## src/rtl/quad_port_pkg.sv

```systemverilog
// rtl/quad_port_pkg.sv - shared types and the per-beat sum helper
//   sum_t   : 11-bit signed per-beat sum
//   entry_t : packed FIFO entry {e, f, g, h, sum}
//   state_t : FIFO controller state {ST_EMPTY, ST_PARTIAL, ST_FULL}
//   quad_sum: zext(e) + sext(f) + sext(g) + sext(h) in 11 bits
package quad_port_pkg;

  localparam int SUM_W = 11;

  typedef logic signed [SUM_W-1:0] sum_t;

  typedef struct packed {
    logic        [7:0] e;
    logic signed [7:0] f;
    logic signed [7:0] g;
    logic signed [7:0] h;
    sum_t              sum;
  } entry_t;

  typedef enum logic [1:0] {
    ST_EMPTY   = 2'd0,
    ST_PARTIAL = 2'd1,
    ST_FULL    = 2'd2
  } state_t;

  // Range is -384..636, so 11 bits never overflow. The size casts extend
  // according to the operand's own signedness: e zero-extends, f/g/h sign-extend.
  function automatic sum_t quad_sum(input logic        [7:0] a,
                                    input logic signed [7:0] b,
                                    input logic signed [7:0] c,
                                    input logic signed [7:0] d);
    return sum_t'({3'b000, a}) + sum_t'(b) + sum_t'(c) + sum_t'(d);
  endfunction

endpackage

```

## src/rtl/quad_port_fifo.sv

```systemverilog
// rtl/quad_port_fifo.sv - first-word-fall-through FIFO of entry_t
//   clk, rst          : clock, synchronous active-high reset
//   wr_valid/wr_ready : write handshake, wr_data is the entry to store
//   rd_valid/rd_ready : read handshake, rd_data is the head entry
module quad_port_fifo
  import quad_port_pkg::*;
#(
  parameter int DEPTH = 4
) (
  input  logic   clk,
  input  logic   rst,
  input  logic   wr_valid,
  output logic   wr_ready,
  input  entry_t wr_data,
  output logic   rd_valid,
  input  logic   rd_ready,
  output entry_t rd_data
);

  localparam int AW = (DEPTH > 1) ? $clog2(DEPTH) : 1;
  localparam int CW = $clog2(DEPTH + 1);
  localparam logic [CW-1:0] FULL_CNT = CW'(DEPTH);
  localparam logic [CW-1:0] LAST_CNT = CW'(DEPTH - 1);
  localparam logic [CW-1:0] ONE_CNT  = CW'(1);

  entry_t          mem [DEPTH];
  logic [AW-1:0]   wr_ptr;
  logic [AW-1:0]   rd_ptr;
  logic [CW-1:0]   count;
  state_t          state;
  state_t          state_nxt;
  logic            push;
  logic            pop;

  // Head comes straight from storage; there is no empty bypass, so a write
  // into an empty FIFO is visible only after the edge that stores it.
  assign rd_valid = (state != ST_EMPTY);
  assign rd_data  = mem[rd_ptr];
  // A full FIFO still accepts when the head leaves in the same cycle.
  assign wr_ready = (state != ST_FULL) || (rd_valid && rd_ready);
  assign push     = wr_valid && wr_ready;
  assign pop      = rd_valid && rd_ready;

  always_ff @(posedge clk) begin
    if (rst) begin
      state  <= ST_EMPTY;
      count  <= '0;
      wr_ptr <= '0;
      rd_ptr <= '0;
    end else begin
      state <= state_nxt;
      if (push) begin
        wr_ptr <= wr_ptr + 1'b1;
      end
      if (pop) begin
        rd_ptr <= rd_ptr + 1'b1;
      end
      case ({push, pop})
        2'b10:   count <= count + 1'b1;
        2'b01:   count <= count - 1'b1;
        default: count <= count;
      endcase
    end
  end

  // Storage needs no reset: entries are only observable while rd_valid.
  always_ff @(posedge clk) begin
    if (push) begin
      mem[wr_ptr] <= wr_data;
    end
  end

  always_comb begin
    state_nxt = state;
    case (state)
      ST_EMPTY: begin
        if (push) begin
          state_nxt = (DEPTH == 1) ? ST_FULL : ST_PARTIAL;
        end
      end
      ST_PARTIAL: begin
        if (push && !pop && (count == LAST_CNT)) begin
          state_nxt = ST_FULL;
        end else if (pop && !push && (count == ONE_CNT)) begin
          state_nxt = ST_EMPTY;
        end
      end
      ST_FULL: begin
        if (pop && !push) begin
          state_nxt = (DEPTH == 1) ? ST_EMPTY : ST_PARTIAL;
        end
      end
      default: state_nxt = ST_EMPTY;
    endcase
  end

  // count is kept alongside the state so the PARTIAL edges are decidable;
  // state and count always agree on empty/full.
  logic unused_full_cnt;
  assign unused_full_cnt = (count == FULL_CNT);

endmodule

```

## src/rtl/quad_port_collector.sv

```systemverilog
// rtl/quad_port_collector.sv - per-beat sum, buffering FIFO, running total
//   clk, rst                  : clock, synchronous active-high reset
//   in_valid/in_ready, e..h   : producer beat (e unsigned, f/g/h signed)
//   out_valid/out_ready       : sink handshake on the FIFO head
//   out_e..out_h, out_sum     : head operands and its 11-bit signed sum
//   acc                       : wrapping signed total of accepted sums
//   beat_cnt                  : accepted beat count, wraps
//   ovf                       : sticky, push attempted while not ready
module quad_port_collector
  import quad_port_pkg::*;
#(
  parameter int DEPTH = 4,
  parameter int ACC_W = 16
) (
  input  logic                    clk,
  input  logic                    rst,
  input  logic                    in_valid,
  output logic                    in_ready,
  input  logic              [7:0] e,
  input  logic signed       [7:0] f,
  input  logic signed       [7:0] g,
  input  logic signed       [7:0] h,
  output logic                    out_valid,
  input  logic                    out_ready,
  output logic              [7:0] out_e,
  output logic signed       [7:0] out_f,
  output logic signed       [7:0] out_g,
  output logic signed       [7:0] out_h,
  output logic signed      [10:0] out_sum,
  output logic signed [ACC_W-1:0] acc,
  output logic             [15:0] beat_cnt,
  output logic                    ovf
);

  sum_t   beat_sum;
  entry_t wr_entry;
  entry_t head;
  logic   accept;

  assign beat_sum = quad_sum(e, f, g, h);
  assign accept   = in_valid && in_ready;

  always_comb begin
    wr_entry     = '0;
    wr_entry.e   = e;
    wr_entry.f   = f;
    wr_entry.g   = g;
    wr_entry.h   = h;
    wr_entry.sum = beat_sum;
  end

  quad_port_fifo #(
    .DEPTH (DEPTH)
  ) u_fifo (
    .clk      (clk),
    .rst      (rst),
    .wr_valid (in_valid),
    .wr_ready (in_ready),
    .wr_data  (wr_entry),
    .rd_valid (out_valid),
    .rd_ready (out_ready),
    .rd_data  (head)
  );

  assign out_e   = head.e;
  assign out_f   = head.f;
  assign out_g   = head.g;
  assign out_h   = head.h;
  assign out_sum = head.sum;

  // The size cast sign-extends the signed sum; the add wraps modulo 2^ACC_W.
  always_ff @(posedge clk) begin
    if (rst) begin
      acc      <= '0;
      beat_cnt <= '0;
      ovf      <= 1'b0;
    end else begin
      if (accept) begin
        acc      <= acc + ACC_W'(beat_sum);
        beat_cnt <= beat_cnt + 16'd1;
      end
      if (in_valid && !in_ready) begin
        ovf <= 1'b1;
      end
    end
  end

endmodule

```

## config.mk

```make
export PLATFORM = asap7
export DESIGN_NAME = quad_port_collector
export DESIGN_NICKNAME = d
export VERILOG_FILES = /design/src/rtl/quad_port_pkg.sv /design/src/rtl/quad_port_fifo.sv /design/src/rtl/quad_port_collector.sv
export SDC_FILE = /design/constraint.sdc
export NUM_CORES = 1
export LEC_CHECK = 0
export ABC_AREA = 1
export BUFFER_PORTS_ARGS = -buffer_cell BUFx4_ASAP7_75t_R
export CORE_MARGIN = 1
export CORE_UTILIZATION = 55
export CORNER = WC
export CTS_BUF_LIST = BUFx8_ASAP7_75t_R BUFx16f_ASAP7_75t_R
export DETAILED_ROUTE_END_ITERATION = 8
export PLACE_DENSITY_LB_ADDON = 0.1
export SYNTH_ARGS = -nofsm -noshare
export SYNTH_HDL_FRONTEND = slang
export SYNTH_SLANG_ARGS = --single-unit
```

## constraint.sdc

```tcl
# times in ps, capacitances in fF
create_clock -name clk -period 2030 [get_ports clk]
set_clock_uncertainty 5 [all_clocks]
set_input_delay 304.5 -clock clk [delete_from_list [all_inputs] [get_ports clk]]
set_output_delay 304.5 -clock clk [all_outputs]
set_load 2 [all_outputs]
```

* After elaboration in Yosys (flattened, before gate mapping)
Memories as Yosys holds them, arrays and structs flattened. A register that Yosys moved wholly into a read port is not among the register bits.
Index checks and enable logic that the tools add are counted.
** Word-level totals
- Bits in writable memories :: 172
- Output and inout port bits :: 78
- Input bits :: 36
- Flip-flop bits (word level) :: 42
- Memories kept :: 1
** Operators by class
- $add $sub $neg :: 9
- Equal/unequal tests :: 10
- Muxes and demuxes :: 10
- Reduce and logical (&&, ||, !) cells :: 15
** Memory list
- u_fifo.mem :: depth 4, bits a word 43, rd ports 1, clocked after Yosys merged registers in 1, write ports 1, RTL line quad_port_fifo.sv:26 : entry_t mem [DEPTH];
** Operators by type and width (count)
- $add A16 B1 Y16 const B :: 1
- $add A16 B11 Y16 :: 1
- $mux W2 :: 6
- $add A10 B8 Y11 :: 1
- $add A11 B8 Y11 :: 1
- $add A9 B8 Y10 :: 1
- $logic_and A1 B1 Y1 :: 7
- $pmux W2 S3 :: 1
- $pmux W3 S2 :: 1
- $add A2 B1 Y2 const B :: 2
- $eq A2 B1 Y1 const B :: 2
- $eq A2 B2 Y1 const B :: 2
- $ne A2 B1 Y1 const B :: 2
- $reduce_bool A2 Y1 :: 2
- $add A3 B1 Y3 const B :: 1
- $eq A3 B1 Y1 const B :: 1
- $eq A3 B2 Y1 const B :: 1
- $logic_not A1 Y1 :: 3
- $ne A3 B1 Y1 const B :: 1
- $reduce_and A3 Y1 :: 1
- $sub A3 B1 Y3 const B :: 1
- $logic_not A2 Y1 :: 1
- $mux W1 :: 2
- $ne A2 B2 Y1 const B :: 1
- $logic_or A1 B1 Y1 :: 1

* Logic depth before layout (Yosys ltp)
Gate-level depths: netlist of run 1.
- Depth in word-level cells :: 10
- Mapped depth :: 21

* Cells and area by module
Synthesis of run 1 repeated with hierarchy kept, for this count alone.
** Unflattened totals
- Cells, all modules :: 1282
- Area total of the unflattened synthesis :: 168.603 um2
** Modules (own cells, without submodules)
- quad_port_fifo :: area each 121.860 um2, cells each 872, seq. area each 53.363 um2, instances 1
- quad_port_collector :: area each 46.743 um2, cells each 410, seq. area each 9.623 um2, instances 1

* Worst setup path after synthesis of run 1
OpenSTA, ideal clock, no wires.
- Kind :: input to register
- From :: input f[2]
- To :: register acc[13]
- Stages on the path :: 19
- Library setup time :: 30.0 ps
- Path slack :: 827.9 ps
- Data required time :: 1995.0 ps
- Data arrival time :: 1167.0 ps
- Path through :: FAx1 > INVx1 > FAx1 > FAx1 > INVx1 > FAx1 > INVx1 > FAx1 > FAx1 > INVx1 > AOI21x1 > AOI21x1 > OAI21x1 > AOI21x1 > NAND2x2 > AOI21x1 > NOR2x1 > OR2x2 > AOI21x1
** Between the ends
- Longest elaborated chain between the ends :: 4
** Ends and longest elaborated chain
- start, declared :: RTL line quad_port_collector.sv:20 : input logic signed [7:0] f,
- $add A9 B8 Y10 :: RTL line quad_port_pkg.sv:32 : return sum_t'({3'b000, a}) + sum_t'(b) + sum_t'(c) + sum_t'(d);
- $add A10 B8 Y11 :: RTL line quad_port_pkg.sv:32
- $add A11 B8 Y11 :: RTL line quad_port_pkg.sv:32
- net beat_sum[2] :: RTL line quad_port_collector.sv:35 : sum_t beat_sum;
- $add A16 B11 Y16 :: RTL line quad_port_collector.sv:79 : acc <= acc + ACC_W'(beat_sum);
- end signal, assigned :: RTL line quad_port_collector.sv:79
- end, declared :: RTL line quad_port_collector.sv:30 : output logic signed [ACC_W-1:0] acc,
The timed path passes the listed nets, and every way through them passes these cells.
A chain may end at the register's enable or synchronous reset.

* Final worst setup path of run 1
- From :: input e[2]
- To :: register acc[13]
** Between the ends
- Longest elaborated chain between the ends :: 4
** Ends and longest elaborated chain
- start, declared :: RTL line quad_port_collector.sv:19 : input logic [7:0] e,
- $add A9 B8 Y10 :: RTL line quad_port_pkg.sv:32
- $add A10 B8 Y11 :: RTL line quad_port_pkg.sv:32
- $add A11 B8 Y11 :: RTL line quad_port_pkg.sv:32
- net beat_sum[2] :: RTL line quad_port_collector.sv:35
- $add A16 B11 Y16 :: RTL line quad_port_collector.sv:79
The timed path passes the listed nets, and every way through them passes these cells.

==> results of run 1 <==
-- cell families (layout without fill, tap and decap cells) --
| group | count (synthesis) | count (layout) | synth area share |
|---|---|---|---|
| AO/OA/AOI/OAI | 472 | 472 | 0.2740 |
| XOR/XNOR | 27 | 27 | 0.02693 |
| adder cells (fa/ha/maj) | 22 | 22 | 0.02702 |
| buffers and inverters | 196 | 295 | 0.07146 |
| flip-flops | 216 | 216 | 0.3918 |
| AND/OR/NAND/NOR | 366 | 366 | 0.2089 |
-- Yosys cell counts, drive strengths merged --
cell and count:
FA 20, NAND3 7, AND2 18, OR3 2, OR2 3, OA31 1, OR4 1, AND5 2
OA21 37, NAND2 83, NOR2 212, AO21 365, INV 120, XOR2 19, BUF 76, DFFHQN 216
NOR3 3, OAI21 26, AOI22 2, MAJ 2, AND4 3, OA211 1, AND3 32, AOI21 40
XNOR2 8
-- path summary, 6_finish.rpt --
check | start | end | slack (ps) | cells after the start
setup reg to reg | acc[0] | acc[13] | 1340 | 18
setup / recovery | e[2] | acc[13] | 750 | 20
hold / removal | acc[4] | acc[4] | 76 | 1
hold reg to reg | acc[4] | acc[4] | 76 | 1
-- stage by stage --
step           setup slack, ps    util  power [mW]  hold slack (ps)
2_1_floorplan            827.9       -      0.3051            70.59
3_3_place_gp             623.1  0.5898      0.3329            72.15
3_5_place_dp             612.9  0.5898      0.3336            77.27
4_1_cts                  735.5  0.6136      0.4128            77.63
5_1_grt                  675.2  0.6136      0.4255            79.86
6_report                 749.7  0.6136      0.4112            76.33
-- layout make-up --
| type | instances | share of cell area |
|---|---|---|
| multi-input cells | 887 | 0.4845 |
| flip-flops and latches | 216 | 0.3539 |
| repair buffers | 126 | 0.07114 |
| clock buffers | 33 | 0.03242 |
| inverters | 120 | 0.03102 |
| well taps | 126 | 0.02063 |
| clock inverters | 16 | 0.006385 |
-- worst max-delay path, stage by stage --
cell and delay, ps:
BUFx4 42, FAx1 59, INVx1 28, FAx1 204
FAx1 191, INVx1 56, FAx1 48, INVx1 28
FAx1 69, FAx1 63, INVx1 30, AOI21x1 22
AOI21x1 30, OAI21x1 21, AOI21x1 32, NAND2x2 22
AOI21x1 30, NOR2x1 27, OR2x2 39, AOI21x1 17
-- per-layer routing --
metal  share of wire  global-route usage  vias up
M2              0.42              0.2447     5844
M6                 0                   0        0
M7                 0                   0        -
M5             0.023             0.01855        0
M4             0.090             0.02397       91
M1                 -                   -     4372
M3              0.47              0.1973      476
-- placed cells by master, fill, tap and decap left out, types with 2 or more instances in the layout --
| master | instances |
|---|---|
| OA21x2 | 37 |
| XOR2x2 | 19 |
| BUFx4 | 113 |
| INVx2 | 13 |
| NOR3x1 | 3 |
| INVx1 | 117 |
| BUFx5 | 2 |
| BUFx3 | 2 |
| OR2x2 | 3 |
| DFFHQNx1 | 214 |
| AND2x4 | 2 |
| OR3x1 | 2 |
| OAI21x1 | 26 |
| AOI21x1 | 40 |
| XNOR2x2 | 8 |
| AO21x1 | 364 |
| NAND2x2 | 7 |
| AND5x1 | 2 |
| INVx5 | 2 |
| INVx3 | 2 |
| NAND2x1 | 76 |
| AND3x1 | 32 |
| AND2x2 | 16 |
| AOI22x1 | 2 |
| AND4x1 | 3 |
| BUFx8 | 33 |
| NOR2x1 | 211 |
| MAJx2 | 2 |
| FAx1 | 20 |
| BUFx2 | 8 |
| NAND3x1 | 6 |
-- power by group through the flow --
stage	combinational [mW]	sequential, mW	clock, mW
2_1_floorplan	0.134	0.171	0
3_3_place_gp	0.159	0.174	0
3_5_place_dp	0.160	0.174	0
4_1_cts	0.161	0.171	0.0812
5_1_grt	0.168	0.172	0.0850
6_report	0.160	0.171	0.0806
-- sequential cells by signal, indices dropped and copies added, names as in the netlist, named ones only --
register       cells
acc               16
u_fifo.state       2
u_fifo.mem       172
u_fifo.rd_ptr      2
beat_cnt          16
ovf                1
u_fifo.count       3
u_fifo.wr_ptr      2
==> impl_metrics.env, run 1 <==
export IMPL_start_kind="input pin"
export IMPL_cts_clk_slew_worst_paths_ps=22
export IMPL_drtIter0Drc=239
export IMPL_cts_setup_buffers=0
export IMPL_yosysSeqAreaShare=0.3918
export IMPL_synth_cells=1299
export IMPL_io_buffers=113
export IMPL_track_usage=0.09946
export IMPL_seq_power_share=0.415
export IMPL_clk_path_buf_depth=3
export IMPL_syn_nets=1355
export IMPL_end_kind="flip-flop"
export IMPL_ctsHoldBuffers=0
export IMPL_swShare=0.3203
export IMPL_p_per_area_nw_per_um2=2309
export IMPL_slew_violations=0
export IMPL_diodes=0
export IMPL_timing_final_crit_period_ps=1280
export IMPL_core_area_um2=290.3
export IMPL_syn_avg_cell_area_um2=0.1238
export IMPL_irDropWorstVdd_mv=0.7565
export IMPL_power_frac_comb=0.389
export IMPL_tightest_slew_ps=261.2
export IMPL_cp_required_ps=2118
export IMPL_hold_viol=0
export IMPL_synth_top_cell_area_share=0.3918
export IMPL_final_cell_area_um2=178.1
export IMPL_cts_resized=0
export IMPL_cts_root_buf="BUFx8"
export IMPL_outcome="completed"
export IMPL_stdcell_count=1524
export IMPL_viasPerCell=7.075
export IMPL_cts_made_buffers=27
export IMPL_die_x_um=19.10
export IMPL_intPower_mw=0.2774
export IMPL_wirelength_mm=3.027
export IMPL_nNetsFinal=1434
export IMPL_io_pins=114
export IMPL_die_area_um2=364.7
export IMPL_p_sw_mw=0.1317
export IMPL_crit_type="in2reg"
export IMPL_leakagePower_nw=2031
export IMPL_synth_warnings=1
export IMPL_min_delay_path_class="reg2reg"
export IMPL_area_growth_pct=10.78
export IMPL_route_m4_wl_um=271
export IMPL_synth_distinct_cells=36
export IMPL_final_setup_tns_ps=0
export IMPL_htreeDepth=1
export IMPL_dpl_hpwl_mm=2.004
export IMPL_grt_pass1_wl_mm=4.797
export IMPL_cts_tree="done"
export IMPL_place_area_um2=171.2
export IMPL_place_inst=1475
export IMPL_clockPowerShare=0.196
export IMPL_num_vias=10783
export IMPL_crit_arrival_ps=1368
export IMPL_fin_crit_sh=0.6307
export IMPL_overflow=0
export IMPL_route_m3_wl_mm=1.416
export IMPL_clock_fmax_ghz=0.7811
export IMPL_first_pass_iters=4
export IMPL_cts_sinks=216
export IMPL_route_detailed_drc=0
export IMPL_setup_viol=0
export IMPL_ys_seq_elements=216
export IMPL_wire_per_inst_um=1.986
export IMPL_path_max_fanout=6
export IMPL_seqCellArea_um2=63.03
export IMPL_synthTopCellsByArea="DFFHQNx1 39%, AO21x1 20%, NOR2x1 11%, NAND2x1 4.1%, BUFx2 3.2%"
export IMPL_syn_cell_area_um2=160.8
export IMPL_multi_input_area_um2=86.30
export IMPL_worst_slew_margin_rel=0.1838
export IMPL_nFillCells=1578
export IMPL_drive_gt1_frac=0.1996
export IMPL_wl_m2_mm=1.267
export IMPL_grt_pass1_vias=9922
export IMPL_ant_nets=0
export IMPL_place_gp_congestion=0.5472
export IMPL_fp_dieH_um=19.10
export IMPL_maxCapViolCount=0
export IMPL_grt_max_degree=84
export IMPL_synth_largest_area_cell="DFFHQNx1"
export IMPL_rsz0062_at_grt="false"
export IMPL_clock_latency_ps=118
export IMPL_row_count=63
export IMPL_initial_utilization=0.5539
Power figures use the tool's default switching activity.
==> run 2: changes to the inputs <==
Settings changed: ABC_AREA 1 to 0, CORE_UTILIZATION 55 to 54.
Clock period 2030 ps to 1140 ps, I/O delays scaled along.
==> impl_metrics.env, run 2 <==
export IMPL_ant_nets=0
export IMPL_die_area_um2=372.8
export IMPL_reg_top3="u_fifo.mem (172), acc (16), beat_cnt (16)"
export IMPL_cp_slowest_cell="FAx1"
export IMPL_outcome="completed"
export IMPL_nNetsFinal=1476
export IMPL_tightest_slew_ps=301.2
export IMPL_leakagePower_nw=2234
export IMPL_timing_final_crit_period_ps=1080
export IMPL_htreeDepth=1
export IMPL_cts_sinks=216
export IMPL_top_register="u_fifo.mem"
export IMPL_synthTopCellsByArea="DFFHQNx1 39%, AO21x1 14%, NOR2x1 7.0%, AND2x2 5.4%, NAND2x1 4.7%"
export IMPL_worst_slew_margin_rel=0.05886
export IMPL_grt_pass1_wl_mm=5.225
export IMPL_setup_viol=0
export IMPL_synth_most_common_cell="AO21x1"
export IMPL_grt_m3_usage=0.2243
export IMPL_die_x_um=19.31
export IMPL_globalRoutem2Util=0.2581
export IMPL_hold_viol=0
export IMPL_wire_per_inst_um=2.130
export IMPL_core_area_um2=293.9
export IMPL_r2r_slack_ps=295
export IMPL_irDropWorstVdd_mv=1.598
export IMPL_track_usage=0.1083
export IMPL_row_count=63
export IMPL_drive_gt1_frac=0.3099
export IMPL_synth_common_cells="263 x AO21x1, 216 x DFFHQNx1, 159 x INVx1, 129 x NOR2x1, 99 x AND2x2"
export IMPL_grt_max_degree=93
export IMPL_path_max_fanout=3
export IMPL_slew_violations=0
export IMPL_synth_top_cell_area_share=0.3894
export IMPL_cts_root_buf="BUFx8"
export IMPL_initial_utilization=0.5503
export IMPL_cp_top_family="adder cells"
export IMPL_stdcell_count=1565
export IMPL_drtIter0Drc=264
export IMPL_rsz0062_at_grt="false"
export IMPL_place_gp_congestion=0.5813
export IMPL_syn_cell_area_um2=161.8
export IMPL_yosysSeqAreaShare=0.3894
export IMPL_ys_seq_elements=216
export IMPL_p_per_area_nw_per_um2=4275
export IMPL_cts_made_buffers=28
export IMPL_final_core_util=0.6172
export IMPL_viasPerCell=7.165
export IMPL_clk_path_buf_depth=3
export IMPL_slowest_delay_ps=119
export IMPL_start_kind="input pin"
export IMPL_syn_nets=1373
export IMPL_min_delay_path_class="reg2reg"
export IMPL_largest_reg_flops=172
export IMPL_maxCapViolCount=0
export IMPL_io_pins=114
export IMPL_syn_avg_cell_area_um2=0.1228
export IMPL_synth_distinct_cells=35
export IMPL_synth_cells=1317
export IMPL_overflow=0
export IMPL_synth_async_reset_ratio=0
export IMPL_synth_warnings=1
export IMPL_io_buffers=113
export IMPL_ctsHoldBuffers=0
export IMPL_synth_largest_area_cell="DFFHQNx1"
export IMPL_end_kind="flip-flop"
export IMPL_crit_arrival_ps=1169
export IMPL_dpl_hpwl_mm=2.244
export IMPL_crit_top_cell="FAx1"
export IMPL_first_pass_iters=4
export IMPL_cts_tree="done"
export IMPL_num_vias=11214
export IMPL_diodes=0
export IMPL_busiest_layer="M2"
export IMPL_clock_latency_ps=120
export IMPL_area_growth_pct=12.15
export IMPL_wirelength_mm=3.334
export IMPL_grt_pass1_vias=10500
export IMPL_fin_crit_sh=0.9471
export IMPL_fp_dieH_um=19.31
export IMPL_layout_commonest_cell="AO21x1"
export IMPL_clock_fmax_ghz=0.9262
export IMPL_cp_required_ps=1230
export IMPL_place_inst=1514
export IMPL_cp_cell_sequence="BUFx4 -> FAx1 -> INVx1 -> FAx1 -> FAx1 -> INVx1 -> FAx1 -> INVx1 -> FAx1 -> BUFx2 -> OR2x2 -> AO221x1 -> OA21x2 -> AO31x2 -> OA211x2 -> OA31x2 -> OA211x2 -> AO32x1 -> AOI21x1 -> OA21x2"
export IMPL_final_cell_mix="263 x AO21x1, 214 x DFFHQNx1, 168 x INVx1, 129 x NOR2x1, 113 x BUFx4"
export IMPL_cp_num_buf_inv=5
export IMPL_cts_clk_slew_worst_paths_ps=21
export IMPL_use_m4=0.02341
export IMPL_synth_main_ff_cell="DFFHQNx1"
export IMPL_route_detailed_drc=0
export IMPL_crit_type="in2reg"
## run 2: cell types whose count changed after synthesis, moves of 29 or more
cell / delta
OA211x2: +53
AO21x1: -101
INVx1: +48
NOR2x1: -82
AND2x2: +83
AOI21x1: -29
## run 2: worst reg2reg max path: stages (launching register included)
cell and delay (ps):
DFFHQNx1 93, INVx1 41, NAND2x1 27, FAx1 34
INVx1 31, FAx1 40, INVx1 32, FAx1 70
BUFx2 55, OR2x2 30, AO221x1 35, OA21x2 38
AO31x2 35, OA211x2 47, OA31x2 52, OA211x2 45
AO32x1 45, AND3x1 40, OA21x2 32
## run 2: metrics by stage
stage / hold WS (ps) / worst slack [ps] / TNS (ps) / power [mW] / instance area (um2)
final: 76.01 / 60.31 / 0 / 0.7756 / 181.4
after floorplan: 73.87 / -52.87 / -163.5 / 0.5658 / 161.8
after CTS: 76.67 / 32.63 / 0 / 0.7768 / 181.2
after global routing: 81.48 / 23.29 / 0 / 0.8022 / 181.4
after global placement: 75.65 / -72.02 / -433.0 / 0.6267 / 174.1
after detailed placement: 76.36 / -87.18 / -572.3 / 0.6282 / 174.1
## run 2: worst paths after layout
kind / to / from / cells after the start
max: acc[12] / e[2] / 20
min: u_fifo.mem[2][1] / u_fifo.mem[2][1] / 1
max reg2reg: acc[12] / acc[0] / 18
min reg2reg: u_fifo.mem[2][1] / u_fifo.mem[2][1] / 1
## run 2: area by class of cell
cell class,count,area [um2]
Clock buffer,36,6.444
Fill cell,1684,112.5
Inverter,159,6.984
Clock inverter,13,0.6561
Tap cell,126,3.674
Sequential cell,216,63.03
Multi-Input combinational cell,860,85.77
Timing Repair Buffer,155,14.84
## run 2: timing repair
action                                  4_1_cts  5_1_grt
endpoints found under the setup margin        0        3
resized for setup                             0        0
setup buffers                                 0        2
## run 2: cell families after synthesis
logic type / share of synthesized area
compound gates: 0.2468
xor+xnor: 0.03173
fa+ha+maj: 0.02848
buf+inv: 0.08040
flops: 0.3894
simple gates: 0.2232
## run 2: power breakdown
part / leakage [nW] / internal (mW) / switching, mW
Combinational: 1470 / 0.169 / 0.138
Clock: 129 / 0.0874 / 0.0631
Sequential: 638 / 0.278 / 0.0383
## run 2: routing by layer
metal	wire, um	share of wire	vias to the layer above
M6	0	0	0
M1	-	-	4477
M7	0	0	-
M3	1603	0.48	566
M4	293	0.088	95
M5	93	0.028	0
M2	1343	0.40	6076
==> run 3: changes to the inputs <==
Settings changed: CORE_UTILIZATION 54 to 38.
==> impl_metrics.env, run 3 (synthesis results as in run 2) <==
export IMPL_outcome="completed"
export IMPL_grt_pass1_wl_mm=5.717
export IMPL_io_pins=114
export IMPL_hold_viol=0
export IMPL_path_depth=21
export IMPL_area_growth_pct=13.76
export IMPL_regToRegStartpoint="acc[0]"
export IMPL_worst_slew_margin_rel=0.1863
export IMPL_drtIter0Drc=186
export IMPL_layout_commonest_cell="AO21x1"
export IMPL_setup_viol=0
export IMPL_reg2regPathDepth=18
export IMPL_cp_num_buf_inv=5
export IMPL_start_kind="input pin"
export IMPL_io_buffers=113
export IMPL_route_detailed_drc=0
export IMPL_core_area_um2=422.2
export IMPL_grt_pass1_vias=10420
export IMPL_startpoint="e[1]"
export IMPL_place_gp_congestion=0.5501
export IMPL_num_vias=11264
export IMPL_setup_slack_ps=32.52
export IMPL_cts_clk_slew_worst_paths_ps=22
export IMPL_timing_final_crit_period_ps=1107
export IMPL_place_inst=1548
export IMPL_cts_tree="done"
export IMPL_final_cell_mix="263 x AO21x1, 214 x DFFHQNx1, 166 x INVx1, 129 x NOR2x1, 113 x BUFx4"
export IMPL_final_core_util=0.4358
export IMPL_reg_top3="u_fifo.mem (172), acc (16), beat_cnt (16)"
export IMPL_final_setup_tns_ps=0
export IMPL_stdcell_count=1608
export IMPL_p_per_area_nw_per_um2=4308
export IMPL_crit_top_cell="FAx1"
export IMPL_die_area_um2=512.2
export IMPL_dpl_hpwl_mm=2.503
export IMPL_track_usage=0.08809
export IMPL_initial_utilization=0.3831
export IMPL_fp_dieH_um=22.63
export IMPL_holdPathEnd="u_fifo.mem[2][1]"
export IMPL_leakagePower_nw=2276
export IMPL_first_pass_iters=4
export IMPL_crit_type="in2reg"
export IMPL_holdPathStages=1
export IMPL_cp_top_family="adder cells"
export IMPL_viasPerCell=7.005
export IMPL_htreeDepth=1
export IMPL_tightest_slew_ps=260.4
export IMPL_largest_reg_flops=172
export IMPL_clk_path_buf_depth=3
export IMPL_pre_cts_ws_ps=-127.5
export IMPL_grt_max_degree=83
export IMPL_ant_nets=0
export IMPL_die_x_um=22.63
export IMPL_maxCapViolCount=0
export IMPL_wirelength_mm=3.760
export IMPL_fin_crit_sh=0.9715
export IMPL_cts_sinks=216
export IMPL_min_delay_path_class="reg2reg"
export IMPL_wire_per_inst_um=2.338
export IMPL_end_kind="flip-flop"
export IMPL_irDropWorstVdd_mv=1.028
export IMPL_worstHoldStart="u_fifo.mem[2][1]"
export IMPL_cp_slowest_cell="FAx1"
export IMPL_cp_cell_sequence="BUFx4 -> FAx1 -> FAx1 -> BUFx3 -> NAND2x1 -> FAx1 -> INVx1 -> FAx1 -> INVx1 -> FAx1 -> BUFx2 -> OR2x2 -> AO221x1 -> OA21x2 -> AO31x2 -> OA211x2 -> OA31x2 -> OA211x2 -> AO32x1 -> AOI21x1 -> OA21x2"
export IMPL_drive_gt1_frac=0.3194
export IMPL_slowest_delay_ps=129
export IMPL_clock_fmax_ghz=0.9029
export IMPL_timing_rr_end="acc[12]"
export IMPL_nNetsFinal=1489
export IMPL_slew_violations=0
export IMPL_hold_worst_slack_ps=75.95
export IMPL_diodes=0
export IMPL_overflow=0
export IMPL_path_max_fanout=3
export IMPL_crit_arrival_ps=1202
export IMPL_cp_required_ps=1234
export IMPL_cts_made_buffers=29
export IMPL_clock_latency_ps=122
export IMPL_row_count=76
export IMPL_top_register="u_fifo.mem"
export IMPL_r2r_slack_ps=308
export IMPL_cts_root_buf="BUFx8"
-- run 3: per-stage QoR --
| stage | cell area (um2) | total power [mW] |
|---|---|---|
| final | 184.0 | 0.7926 |
| after global routing | 184.0 | 0.8236 |
| after CTS | 183.2 | 0.7955 |
| after detailed placement | 175.5 | 0.6348 |
| after global placement | 175.5 | 0.6345 |
| after floorplan | 161.8 | 0.5658 |
-- run 3: power by group --
part,total [mW],leakage (nW),switching [mW],internal [mW]
Sequential,0.317,638,0.0381,0.278
Combinational,0.315,1500,0.141,0.172
Clock,0.161,139,0.0667,0.0944
-- run 3: timing repair --
item,CTS,global route
gates resized for setup,0,0
hold buffers,0,0
hold endpoints to repair,0,0
setup endpoints to repair,0,7
setup buffers,0,5
-- run 3: how the worst max path moves through the flow --
stage,end,slack [ps]
2_1_floorplan,acc[11],-53
3_3_place_gp,acc[12],-121
3_5_place_dp,acc[12],-128
4_1_cts,acc[11],2
5_1_grt,acc[11],-0.1
6_report,acc[12],33
-- run 3: worst reg2reg max path, delay by kind of cell, from the launching register on --
family          cells  stage delay, ps
simple gates        3              99
flops               1              92
buf+inv             4             158
compound gates      8             328
fa+ha+maj           3             129
-- run 3: cell type report --
cell class | count | area (um2)
Tap cell | 152 | 4.432
Timing Repair Buffer | 167 | 16.07
Sequential cell | 216 | 63.03
Clock buffer | 40 | 6.998
Clock inverter | 14 | 0.7144
Fill cell | 2228 | 238.2
Multi-Input combinational cell | 860 | 85.77
Inverter | 159 | 6.984
-- run 3: per-layer routing --
metal	part of all wire	GRT usage	wire [um]	up-vias
M6	0	0	0	0
M5	0.023	0.01613	85	0
M4	0.061	0.02109	229	93
M2	0.46	0.2202	1719	6241
M3	0.46	0.1720	1724	423
M7	0	0	0	-
M1	-	-	-	4507
